File: config.mk
export PLATFORM = ihp-sg13g2
export DESIGN_NAME = seg_display_sched
export DESIGN_NICKNAME = d
export VERILOG_FILES = /design/src/rtl/seg_display_sched.sv
export SDC_FILE = /design/constraint.sdc
export NUM_CORES = 1
export LEC_CHECK = 0
export BUFFER_PORTS_ARGS = -buffer_cell sg13g2_buf_2
export CAP_MARGIN = 20
export CORE_MARGIN = 20
export CORE_UTILIZATION = 50
export DETAILED_ROUTE_END_ITERATION = 10
export PLACE_DENSITY = 0.7
export SLEW_MARGIN = 20
export SYNTH_ARGS = -nofsm -noshare
export SYNTH_HDL_FRONTEND = slang
export SYNTH_SLANG_ARGS = --single-unit
File: constraint.sdc
create_clock -name clk -period 2 [get_ports clk]
set_input_delay 0.6 -clock clk [delete_from_list [all_inputs] [get_ports clk]]
set_output_delay 0.6 -clock clk [all_outputs]
set_load 0.01 [all_outputs]
File: src/rtl/seg_display_sched.sv
// rtl/seg_display_sched.sv - round-robin time-sharing of a 4-digit BCD display
module seg_display_sched #(
    parameter int N_REQ       = 3,
    parameter int HOLD_CYCLES = 50_000_000
) (
    input  logic                 clk,
    input  logic                 rst,
    input  logic [N_REQ-1:0]     req,
    input  logic [14*N_REQ-1:0]  req_bin,
    input  logic [3*N_REQ-1:0]   req_dot,
    output logic [N_REQ-1:0]     gnt,
    output logic                 busy,
    output logic [15:0]          disp_data,
    output logic [2:0]           disp_dot,
    output logic [1:0]           disp_src,
    output logic                 ovf
);

    localparam int HW = (HOLD_CYCLES > 1) ? $clog2(HOLD_CYCLES) : 1;

    typedef enum logic [1:0] {
        IDLE     = 2'd0,
        CONV     = 2'd1,
        LOAD_OUT = 2'd2,
        SHOW     = 2'd3
    } state_t;

    state_t         state;
    logic [1:0]     last;
    logic [13:0]    bin_sr;
    logic [15:0]    bcd;
    logic [2:0]     dot_cap;
    logic [1:0]     src_cap;
    logic           ovf_pend;
    logic [3:0]     step;
    logic [HW-1:0]  hold;

    logic           found;
    logic [1:0]     win;
    logic [13:0]    win_bin;
    logic [2:0]     win_dot;
    logic [15:0]    bcd_adj;

    // Round-robin search: first requester set, starting just after the last winner
    always_comb begin
        int          idx;
        logic [N_REQ-1:0] sh;
        found = 1'b0;
        win   = '0;
        idx   = 0;
        sh    = '0;
        for (int k = 1; k <= N_REQ; k++) begin
            idx = (int'(last) + k) % N_REQ;
            sh  = req >> idx;
            if (!found && sh[0]) begin
                found = 1'b1;
                win   = 2'(idx);
            end
        end
    end

    // Winner's value and dot position, selected by shifting the packed request buses
    always_comb begin
        win_bin = 14'(req_bin >> (14 * win));
        win_dot = 3'(req_dot >> (3 * win));
    end

    // Shift-add-3 correction: every BCD nibble of 5 or more gets +3 before the shift
    always_comb begin
        bcd_adj = bcd;
        for (int i = 0; i < 4; i++) begin
            if (bcd[4*i +: 4] >= 4'd5) begin
                bcd_adj[4*i +: 4] = bcd[4*i +: 4] + 4'd3;
            end
        end
    end

    // Scheduler FSM: arbitrate, convert, load display, hold, with all outputs registered
    always_ff @(posedge clk) begin
        if (rst) begin
            state     <= IDLE;
            last      <= 2'(N_REQ - 1);
            gnt       <= '0;
            busy      <= 1'b0;
            ovf       <= 1'b0;
            disp_data <= 16'hFFFF;
            disp_dot  <= 3'd7;
            disp_src  <= 2'd0;
            bin_sr    <= '0;
            bcd       <= '0;
            dot_cap   <= 3'd7;
            src_cap   <= '0;
            ovf_pend  <= 1'b0;
            step      <= '0;
            hold      <= '0;
        end else begin
            gnt <= '0;
            case (state)
                IDLE: begin
                    if (found) begin
                        gnt      <= N_REQ'(1) << win;
                        last     <= win;
                        src_cap  <= win;
                        bin_sr   <= win_bin;
                        dot_cap  <= win_dot;
                        ovf_pend <= (win_bin > 14'd9999);
                        bcd      <= '0;
                        step     <= '0;
                        busy     <= 1'b1;
                        state    <= CONV;
                    end
                end
                CONV: begin
                    bcd    <= {bcd_adj[14:0], bin_sr[13]};
                    bin_sr <= {bin_sr[12:0], 1'b0};
                    step   <= step + 4'd1;
                    if (step == 4'd13) begin
                        state <= LOAD_OUT;
                    end
                end
                LOAD_OUT: begin
                    disp_data <= ovf_pend ? 16'hFFFF : bcd;
                    disp_dot  <= dot_cap;
                    disp_src  <= src_cap;
                    ovf       <= ovf_pend;
                    hold      <= '0;
                    state     <= SHOW;
                end
                SHOW: begin
                    hold <= hold + 1'b1;
                    if (hold == HW'(HOLD_CYCLES - 1)) begin
                        busy  <= 1'b0;
                        state <= IDLE;
                    end
                end
                default: begin
                    state <= IDLE;
                    busy  <= 1'b0;
                end
            endcase
        end
    end

endmodule

After elaboration in Yosys (flattened, before gate mapping) --
Cells that the tools add are included. W data, S select, Z words.
Cells by class: add/sub/neg operators 9, multiply operators 2, div/mod/pow operators 3, magnitude comparators 5, equality and inequality tests 8, shifts and indexed selects 6, mux-type cells 25, bitwise gates (word level) 2, reduce and logical (&&, ||, !) cells 13
Operator list (number):
- $mod A32 B3 Y32 const B | 3
- $shr A3 B32 Y1 | 3
- $pmux W26 S2 | 1
- $shr A42 B6 Y14 | 1
- $mux W16 | 2
- $pmux W16 S2 | 1
- $pmux W14 S2 | 1
- $add A26 B1 Y26 const B | 1
- $eq A26 B26 Y1 const B | 1
- $ge A4 B3 Y1 const B | 4
- $mux W4 | 4
- $gt A14 B14 Y1 const B | 1
- $mux W14 | 1
- $add A4 B2 Y4 const B | 3
- $mux W2 | 6
- $shr A9 B4 Y3 | 1
- $pmux W2 S4 | 1
- $pmux W4 S2 | 1
- $add A2 B2 Y3 const B | 2
- $ne A2 B2 Y1 const B | 3
- $reduce_and A3 Y1 | 2
- $reduce_bool A2 Y1 | 3
- $mul A3 B2 Y5 const A | 1
- $mux W1 | 5
- 16 further kinds | 21
Word-level totals: flip-flop bits (word level) 96, bits in latches 0, memory bits (writable) 0, memory bits (read-only) 0, input port bits 56, output and inout port bits 26, logic and storage cells 88, memories kept 0

Longest topological paths before layout --
Gate-level depths: netlist (run 1).
depth after elaboration 14, mapped depth 9, mapped depth without buffers 7

Worst setup path before layout (run 1) --
No wires, ideal clock.
kind input -> register, start point in req[2], end point reg ovf_pend, library setup time 119 ps, arrival 1711 ps, data required time 1881 ps, path slack 170 ps, stages on the path 9, path buffers 2, cell sequence or2_1 -> a221oi_1 -> buf_2 -> buf_2 -> mux2_1 -> mux2_1 -> nor4_1 -> nor3_1 -> a21o_1
On the way: cells in the longest elaborated chain, start to end 11, elaborated cells on any way between the ends 17, classes of those cells 1 x mul; 1 x order compare; 4 x shift; 6 x mux; 5 x reduce/logical
RTL lines:
- start: declaration | RTL line 8 | input logic [N_REQ-1:0] req,
- $shr A3 B32 Y1 | RTL line 54 | sh = req >> idx;
- $mux W1 | RTL line 55 | if (!found && sh[0]) begin
- $logic_not A1 Y1 | RTL line 55
- $logic_and A1 B1 Y1 | RTL line 55
- $mux W1 | RTL line 55
- $logic_not A1 Y1 | RTL line 55
- $logic_and A1 B1 Y1 | RTL line 55
- $mux W2 | RTL line 55
- $mul A3 B2 Y5 | RTL line 64 | win_bin = 14'(req_bin >> (14 * win));
- $shr A42 B6 Y14 | RTL line 64
- $gt A14 B14 Y1 | RTL line 106 | ovf_pend <= (win_bin > 14'd9999);
- end signal: assignment | RTL line 106
- end: declaration | RTL line 34 | logic ovf_pend;
Several ways; a longest one is shown, not always the timed one. A chain may end at the register's enable or synchronous reset.

Final worst setup path (run 1) --
Ends and elaborated chain as after synthesis.

==> impl.org, run 1 <==
** Critical path
- For this design, the slowest cell found on the critical path is sg13g2_buf_2.
- Counting buffers and inverters, the worst setup path is 10 cells deep.
- Of all nets on the critical path, the largest fanout is 7.
- STA classifies the critical path startpoint as an input port.
- Critical Path AT :: 1870 ps
- Slowest cell delay on critical path :: 170 ps
- Walking the worst path, the cells encountered are buf_2, or2_1, a221oi_1, buf_2, buf_1, mux2_1, mux2_1, nand4_1, nor3_1, a21o_1.
- The worst setup path is of the in -> reg kind.
- Data required, critical path :: 2220 ps
- Worst r2r dst :: hold[25]
- Setup slack on the worst reg-to-reg path comes out at 420 ps.
- Kind of end point of the critical path :: flip-flop
- Startpoint of the worst register-to-register path :: hold[0]
- Count of cells along the worst register-to-register path :: 7
- Family with the most delay on the worst path :: buffers and inverters
- Together, buffers and inverters on the worst path number 3.

** STA
- After routing, the total negative slack on setup checks comes to 0 ps.
- Number of hold-slack violations in the final timing report :: 0
- Subtracting the final worst setup slack from the clock period gives 1647 ps.
- Worst Max-Slew Pin Slew :: 337.4 ps
- Clk_skew :: 5.817 ps
- Max_slew headroom :: 86.54%
- In the finished design, the share of the clock period the worst path needs comes to 82.33%.
- Highest Clock Rate :: 607.3 MHz
- Final setup violation count :: 0
- Setup repair after global routing left no endpoint under its margin.
- Pins over their fanout limit :: 1
- The count of pins over their slew limit is 0.

** Min path
- Type of the worst min-delay path :: reg -> reg
- Worst Hold Depth :: 2
- Hold Path End :: hold[19]
- The worst hold path begins at hold[19].

** Route
- The detailed router finished its first iteration with 178 violations.
- ANT nets after route :: 0
- Length of the first detailed-routing pass in iterations :: 4
- The detailed router placed 4,487 vias in this run.
- In the routed layout, each cell is associated on average with a via count of 5.723.
- Dividing the detail-routed wire length by the instance count gives 22.47 µm.
- Final wirelength :: 17,620 µm
- Total DRC errors in the routed layout :: 0

** Job
- Max-cap violations in this run came to 0.

** Die
- The region available for standard cell placement spans 0.01797 mm².
- Starting density of the core :: 51.81%
- The floorplan step set the die width to 176.5 µm.
- The floorplan has 35 rows.
- 82 I/O pins were placed.
- In this run the vertical extent of the chip is 176.5 µm.
- Die footprint :: 0.03114 mm²
- Well-tap cell count :: 0

** Finish
- For this run, the post-layout net count is 841.
- Layout Area Growth over Synthesis :: 19.39%
- 0 antenna diodes ended up in the layout.
- Share of layout cells above drive strength 1 :: 13.27%
- Cells fill 61.86% of the core in the end.
- Fill cells in the final layout number 954.

** Global route
- For this run the aggregate overflow at the end of global routing stands at 0.
- Largest net degree at the start of global routing :: 17
- Number of global-route vias before repair :: 4,645
- Antenna violations before repair :: 0
- Global-route wire length before repair :: 28,620 µm
- Global routing consumed, over all layers together, 7.944% of the routing resources.

** Outcome
- The flow ran to the end, but the final reports show violations.
- Violations in the final reports :: max-fanout violations

** Logic synthesis
- For this run, the register share of the synthesized area comes to 49.99%.
- The synthesized netlist devotes 15.64% of its cell area to compound gates.
- For this run, the number of Yosys warnings is 1.
- Proportion of netlist area held by the largest area contributor :: 49.99%
- Leading register cell type out of synthesis :: sg13g2_dfrbpq_1
- Of all cell types, the one taking the most synthesized area is sg13g2_dfrbpq_1.
- In this run, distinct cell masters in the synthesized netlist total 31.
- Average size of a mapped cell :: 15.92 µm²
- By area, the combinational part of the netlist is dominated by simple AND/OR/NAND/NOR gates.
- Sorting the synthesized cells by how often they occur yields 95 x sg13g2_dfrbpq_1, 81 x sg13g2_nor2_1, 58 x sg13g2_o21ai_1.
- Dominant cells by area after synthesis :: sg13g2_dfrbpq_1 50%, sg13g2_mux2_1 6.6%, sg13g2_nor2_1 6.3%
- Counting every instance in the synthesized netlist gives 585.
- Share of the synthesized netlist area taken by xor and xnor gates :: 0.7795%
- Synthesized-area fraction occupied by and/or/nand/nor cells :: 21.40%
- Of the post-synthesis cell area, the part taken by muxes is 6.626%.
- Count leader, synth :: sg13g2_dfrbpq_1
- Post-Synthesis Cell Area :: 0.009312 mm²
- Flops & latches, synth :: 95

** Pwr
- Sequential power share :: 65.9%
- Across the VDD grid, the largest voltage drop is 6.763 mV.
- The share of total power dissipated in the clock network is 27.3%.
- Combinational share of power :: 6.8%
- The internal portion of the total power is 0.003283 W.
- Leak :: 477.4 nW
- Total power per unit cell area :: 351.6 mW/mm²
- The analysis attributes to net switching a power of 0.0006257 W.
- Net switching is 16.01% of the power.

** Clock tree
- In this run, post-CTS hold repair placed 0 buffers.
- After clock tree synthesis, the repair step resized 0 gates.
- TritonCTS Sinks :: 95
- The later pin in the worst-skew pair is clocked with a latency of 340 ps.
- Clk Tree Root Cell :: sg13g2_buf_4
- TritonCTS clock tree :: done
- In this run the number of H-tree levels came out at 4.
- Register clock-pin slew on the reported worst setup and hold paths :: 40 ps
- No sink is reached through more buffers than the 2 on the longest clock path.
- Counting the buffers created by CTS gives 17.
- In this run the post-CTS setup repair buffer count came out at 0.

** Placed design
- The congestion estimate from routability-driven global placement came to 0.6359.
- DPL Wire Length :: 13,820 µm
- Count of input and output buffers :: 81
-- metal layers --
metal | track usage [%] | vias up | part of all wire [%] | routed length [µm]
Metal5 | 0 | - | 0 | 0
Metal4 | 0 | 0 | 2.9 | 510
Metal3 | 12.83 | 76 | 46 | 8075
Metal2 | 19.74 | 1989 | 51 | 9033
Metal1 | - | 2422 | - | -
-- power groups by stage --
stage | registers, W | logic (W) | clock network (W)
after global placement | 0.00260 | 0.000257 | 0
after global routing | 0.00258 | 0.000297 | 0.00116
final | 0.00258 | 0.000266 | 0.00107
after CTS | 0.00258 | 0.000263 | 0.00109
after floorplan | 0.00259 | 0.000181 | 0
after detailed placement | 0.00260 | 0.000263 | 0
-- worst register-to-register path, delay by kind of cell (launching register included) --
| kind | cells | stage delay (ps) |
|---|---|---|
| and+or+nand+nor | 6 | 1100 |
| xor gates and xnor gates | 1 | 130 |
| DFF | 1 | 230 |
-- flip-flops by register name, summed over array words and instances, names as in the netlist, 2 cells and up --
name,count
bcd,16
bin_sr,14
disp_data,16
disp_dot,3
disp_src,2
dot_cap,3
gnt,3
hold,26
last,2
state,2
step,4
-- stage by stage --
stage / setup WS [ps] / instances / hold slack, ps / total power, W / cell area, µm²
after detailed placement: 22.20 / 766 / 294.0 / 0.002865 / 10720
final: 353.5 / 784 / 296.6 / 0.003909 / 11120
after floorplan: 170.0 / 679 / 263.9 / 0.002774 / 9994
after global routing: 281.8 / 784 / 315.5 / 0.004031 / 11120
after global placement: 77.12 / 766 / 288.3 / 0.002858 / 10720
after CTS: 374.6 / 784 / 304.3 / 0.003933 / 11120
-- cell usage in the layout, fill, tap and decap left out, drive strengths merged, types with 32 or more instances in the layout --
master and count:
tiehi 95, dfrbpq 95, buf 154, o21ai 58, nor3 34, nor2 81, nand2 56, a21oi 37
a22oi 32, mux2 34
-- how the worst max path moves through the flow --
stage / startpoint / endpoint / slack (ps)
after global routing: req[2] / ovf_pend / 280
final: req[2] / ovf_pend / 350
after detailed placement: req[2] / ovf_pend / 20
after CTS: req[2] / ovf_pend / 370
after global placement: req[2] / ovf_pend / 80
after floorplan: req[2] / ovf_pend / 170
-- logic make-up after synthesis --
| logic type | Yosys count |
|---|---|
| buf+inv | 67 |
| compound gates | 145 |
| flops | 95 |
| other cells | 1 |
| xor+xnor | 5 |
| mux | 34 |
| simple gates | 238 |
-- area by class of cell --
| type | instances | area (µm²) | area share [%] |
|---|---|---|---|
| clock buffer | 17 | 391.9 | 3.525 |
| clock inverter | 1 | 5.443 | 0.04896 |
| inverter | 17 | 92.53 | 0.8324 |
| multi-input combinational | 422 | 4139 | 37.23 |
| sequential | 95 | 4654 | 41.86 |
| tie | 95 | 689.5 | 6.202 |
| timing repair buffer | 137 | 1145 | 10.30 |
No activity file was read; power rests on OpenSTA's default activity.
==> run 2: changes to the inputs <==
--- a/config.mk
+++ b/config.mk
@@ -5,6 +5,7 @@
 export SDC_FILE = /design/constraint.sdc
 export NUM_CORES = 1
 export LEC_CHECK = 0
+export ABC_AREA = 1
 export BUFFER_PORTS_ARGS = -buffer_cell sg13g2_buf_2
 export CAP_MARGIN = 20
 export CORE_MARGIN = 20
==> constraint.sdc (replaced) <==
create_clock -name clk -period 1.7 [get_ports clk]
set_input_delay 0.51 -clock clk [delete_from_list [all_inputs] [get_ports clk]]
set_output_delay 0.51 -clock clk [all_outputs]
set_load 0.01 [all_outputs]
==> run 2 against run 1 <==
Against the previous run: the run still ends with max-fanout violations unresolved; die area is essentially flat; synthesized cell count grew 13%; design area increased by 6.3%; via count increased by 13%; hold slack got worse by 8.0 ps; combinational power grew to 11 times the previous value; sequential power up 43%; non-clock buffer count grew 46; register-to-register slack got worse by 400 ps; utilization up 3.9 points; largest cell class unchanged.
==> impl.org, run 2 <==
** STA
- Worst Max-Slew Pin Slew :: 290.1 ps
- Number of slew-limit violations in the final report :: 0
- The smallest clock period supported by the final layout is computed as 1681 ps.
- Unrepaired setup endpoints after global routing :: yes
- Clk_skew :: 5.657 ps
- Based on the critical path, the design can be clocked at up to 595.0 MHz.
- The tightest hold path in the finished design has a slack of 288.6 ps.
- Post-Route Setup TNS :: 0 ps
- Number of hold-slack violations in the final timing report :: 0
- Max_slew headroom :: 88.43%
- Setup violations remaining at the end of the flow were counted as 0.
- The final critical path takes up 98.87% of the cycle.
- Pins over their fanout limit :: 1

** Global route
- The first global-routing pass estimated 30,080 µm of wire.
- Entering global routing, the biggest net connects 17 pins.
- Global routing consumed, over all layers together, 8.269% of the routing resources.
- Number of global-route vias before repair :: 4,900
- Total overflow reported by the global router :: 0
- The number of antenna violations at the first check in global routing is 0.

** Finish
- More flip-flops sit in one register than any other, and that register is hold.
- Layout Area Growth over Synthesis :: 27.02%
- In the final layout, the multi-input gates occupy 0.004064 mm².
- In the final layout, flip-flops and latches occupy 0.004663 mm².
- The layout has 962 filler cells.
- Inserted Diodes :: 0
- Registers with the most flip-flops :: hold (26), bcd (16), disp_data (16)
- Share of layout cells above drive strength 1 :: 17.41%
- The top cell types in the final layout, fill and taps aside, are 104 x sg13g2_nand2_1, 95 x sg13g2_tiehi, 94 x sg13g2_buf_2.
- The register with the most flip-flops in the layout has 26 of them.
- For this run, the share of the core covered by cells in the final layout is 65.77%.
- Leaving out fill and tap cells, the most frequent cell in the layout is sg13g2_nand2_1.
- Number of nets in the final layout :: 976

** Logic synthesis
- Sequential-to-total area share from yosys stat :: 50.02%
- Proportion of netlist area held by the largest area contributor :: 50.02%
- The most used flip-flop cell after synthesis is sg13g2_dfrbpq_1.
- Yosys instantiated no cell more often than sg13g2_nand2_1.
- Cell variety after synth :: 27
- Flops & latches, synth :: 95
- By area the synthesized netlist is led by sg13g2_dfrbpq_1 50%, sg13g2_nand2_1 8.8%, sg13g2_a21oi_1 8.2%.
- Synth Warn # :: 1
- Average size of a mapped cell :: 14.12 µm²
- Number of cells produced by synthesis :: 659
- Top post-synthesis cells by count :: 113 x sg13g2_nand2_1, 95 x sg13g2_dfrbpq_1, 84 x sg13g2_a21oi_1
- The largest total area in the synthesized netlist belongs to sg13g2_dfrbpq_1.
- The synthesized netlist occupies a cell area of 0.009306 mm².

** Placed design
- Global placer's final weighted congestion :: 0.5868
- Summed over all nets, the half-perimeter wirelength after detailed placement is 15,180 µm.
- Count of input and output buffers :: 81

** Clock tree
- TritonCTS clock tree :: done
- After clock tree synthesis, the clock-pin slew on the worst setup and hold paths is 40 ps.
- H-tree lvl count :: 4
- The number of clock buffers added by TritonCTS is 17.
- Clock tree synthesis selected as its root buffer the cell sg13g2_buf_4.
- TritonCTS Sinks :: 95
- Number of buffers added to fix hold violations after cts :: 0
- Number of buffers on the longest clock path :: 2
- Latest clock arrival within the worst-skew pair :: 340 ps

** Die
- Well-tap cell count :: 0
- The die covers 0.03113 mm².
- Die width :: 176.4 µm
- The initial utilization of the core area, before any placement, comes to 51.78%.
- I/O pin count :: 82
- Core ar. :: 0.01797 mm²
- Die Y-Extent :: 176.4 µm
- After floorplanning, the core was divided into 35 placement rows.

** Route
- In this run, the number of DRC markers left after iteration 0 of detailed routing was 297.
- Metal3 wirelength from detailed routing :: 7866 µm
- ANT nets after route :: 0
- Final wirelength :: 19,060 µm
- After detailed routing, the average wire length per cell comes to 20.74 µm.
- Drt via density :: 5.521
- Routed wl Metal4 :: 822 µm
- WL Metal2 :: 10,370 µm
- For this block, the via count after detailed routing is 5,074.
- For this run, design rule violations remaining after detail routing come to 0.
- The pre-antenna-repair detailed-routing pass consisted of 4 iterations.

** Pwr
- Sequential power share :: 47.0%
- Clock share of power :: 15.8%
- VDD sags by at most 9.449 mV.
- Total power per unit cell area :: 665.1 mW/mm²
- Switch Pwr :: 0.002439 W
- Net switching is 31.02% of the power.
- The share of total power dissipated in combinational logic is 37.2%.
- Leak :: 435.3 nW
- Internal power contribution :: 0.005423 W

** Critical path
- The critical path starts at hold[0].
- Count of cells along the worst register-to-register path :: 11
- Worst Setup Start Kind :: flip-flop
- At the worst endpoint, the required time is 1910 ps.
- Type of the worst setup path :: reg -> reg
- In this run the worst path has a maximum fanout of 4.
- Critical Path AT :: 1890 ps
- Kind of end point of the critical path :: flip-flop
- The worst register-to-register path begins at hold[0].
- The endpoint identified for the worst register-to-register timing path is hold[21].
- Setup crit end :: hold[21]
- Setup slack of the worst register-to-register path :: 20 ps

** Outcome
- The final reports fail on max-fanout violations.
- The flow ran to the end, but the final reports show violations.

** Job
- Max-cap violations in this run came to 0.

** Min path
- In this run the worst hold path is classified as reg -> reg.
## run 2: cell count changes after synthesis, sizes merged, moves of 15 or more
cell,before,now
inv,17,74
buf,50,35
a21oi,37,84
nor3,34,14
nand2,56,114
mux2,34,0
## run 2: how the worst min path moves through the flow
stage	from	end	slack (ps)	depth (start not counted)
finish	hold[15]	hold[15]	290	2
global route	disp_data[6]	disp_data[6]	310	2
CTS	hold[15]	hold[15]	290	2
detailed placement	hold[15]	hold[15]	280	2
global placement	hold[15]	hold[15]	280	2
floorplan	hold[15]	hold[15]	260	2
## run 2: logic make-up after synthesis
group / count (synthesis) / synth area share [%]
xor+xnor: 4 / 0.6240
compound gates: 173 / 17.83
simple gates: 277 / 24.14
other cells: 1 / 0.07800
flops: 95 / 50.02
buf+inv: 109 / 7.312
## run 2: stage by stage
step,instances,setup slack (ps),instance area [µm²],power (W)
finish,919,19.25,11820,0.007862
global route,919,-122.5,11820,0.008352
CTS,906,4.176,11560,0.007700
detailed placement,888,-155.7,11150,0.006434
global placement,888,-130.8,11150,0.006349
floorplan,753,3.753,10020,0.005337
## run 2: layout make-up
cell class	instances	area share (%)
flip-flops and latches	95	39.45
inverters	74	3.561
repair buffers	183	13.42
tie cells	95	5.833
clock inverters	1	0.04605
clock buffers	17	3.315
multi-input cells	454	34.38
## run 2: worst max-delay path, cell delays in order, from the launching register on
cell and delay [ps]:
sg13g2_dfrbpq_2 190, sg13g2_nand3_1 120, sg13g2_nor3_2 130, sg13g2_nand4_1 180, sg13g2_nor3_2 140, sg13g2_nand4_1 180
sg13g2_nor3_2 150, sg13g2_buf_2 130, sg13g2_nand4_1 120, sg13g2_buf_1 110, sg13g2_nand3_1 50, sg13g2_a21oi_1 60
## run 2: per-layer routing
metal   vias up  global-route usage (%)  share of wire [%]
Metal1     2694                       -                  -
Metal2     2226                   21.80                 54
Metal3      154                   12.35                 41
Metal4        0                 0.05848                4.3
Metal5        -                       0                  0
## run 2: timing repair
action                                  CTS  global route
pin swaps                                 0            22
endpoints found under the setup margin    3            44
resized for setup                         2            45
setup buffers                             0            14
## run 2: power by group through the flow
stage	registers [W]	logic [W]	clock network (W)
after CTS	0.00369	0.00273	0.00128
after detailed placement	0.00372	0.00272	0
after global routing	0.00372	0.00328	0.00135
after global placement	0.00371	0.00264	0
final	0.00369	0.00292	0.00125
after floorplan	0.00371	0.00163	0
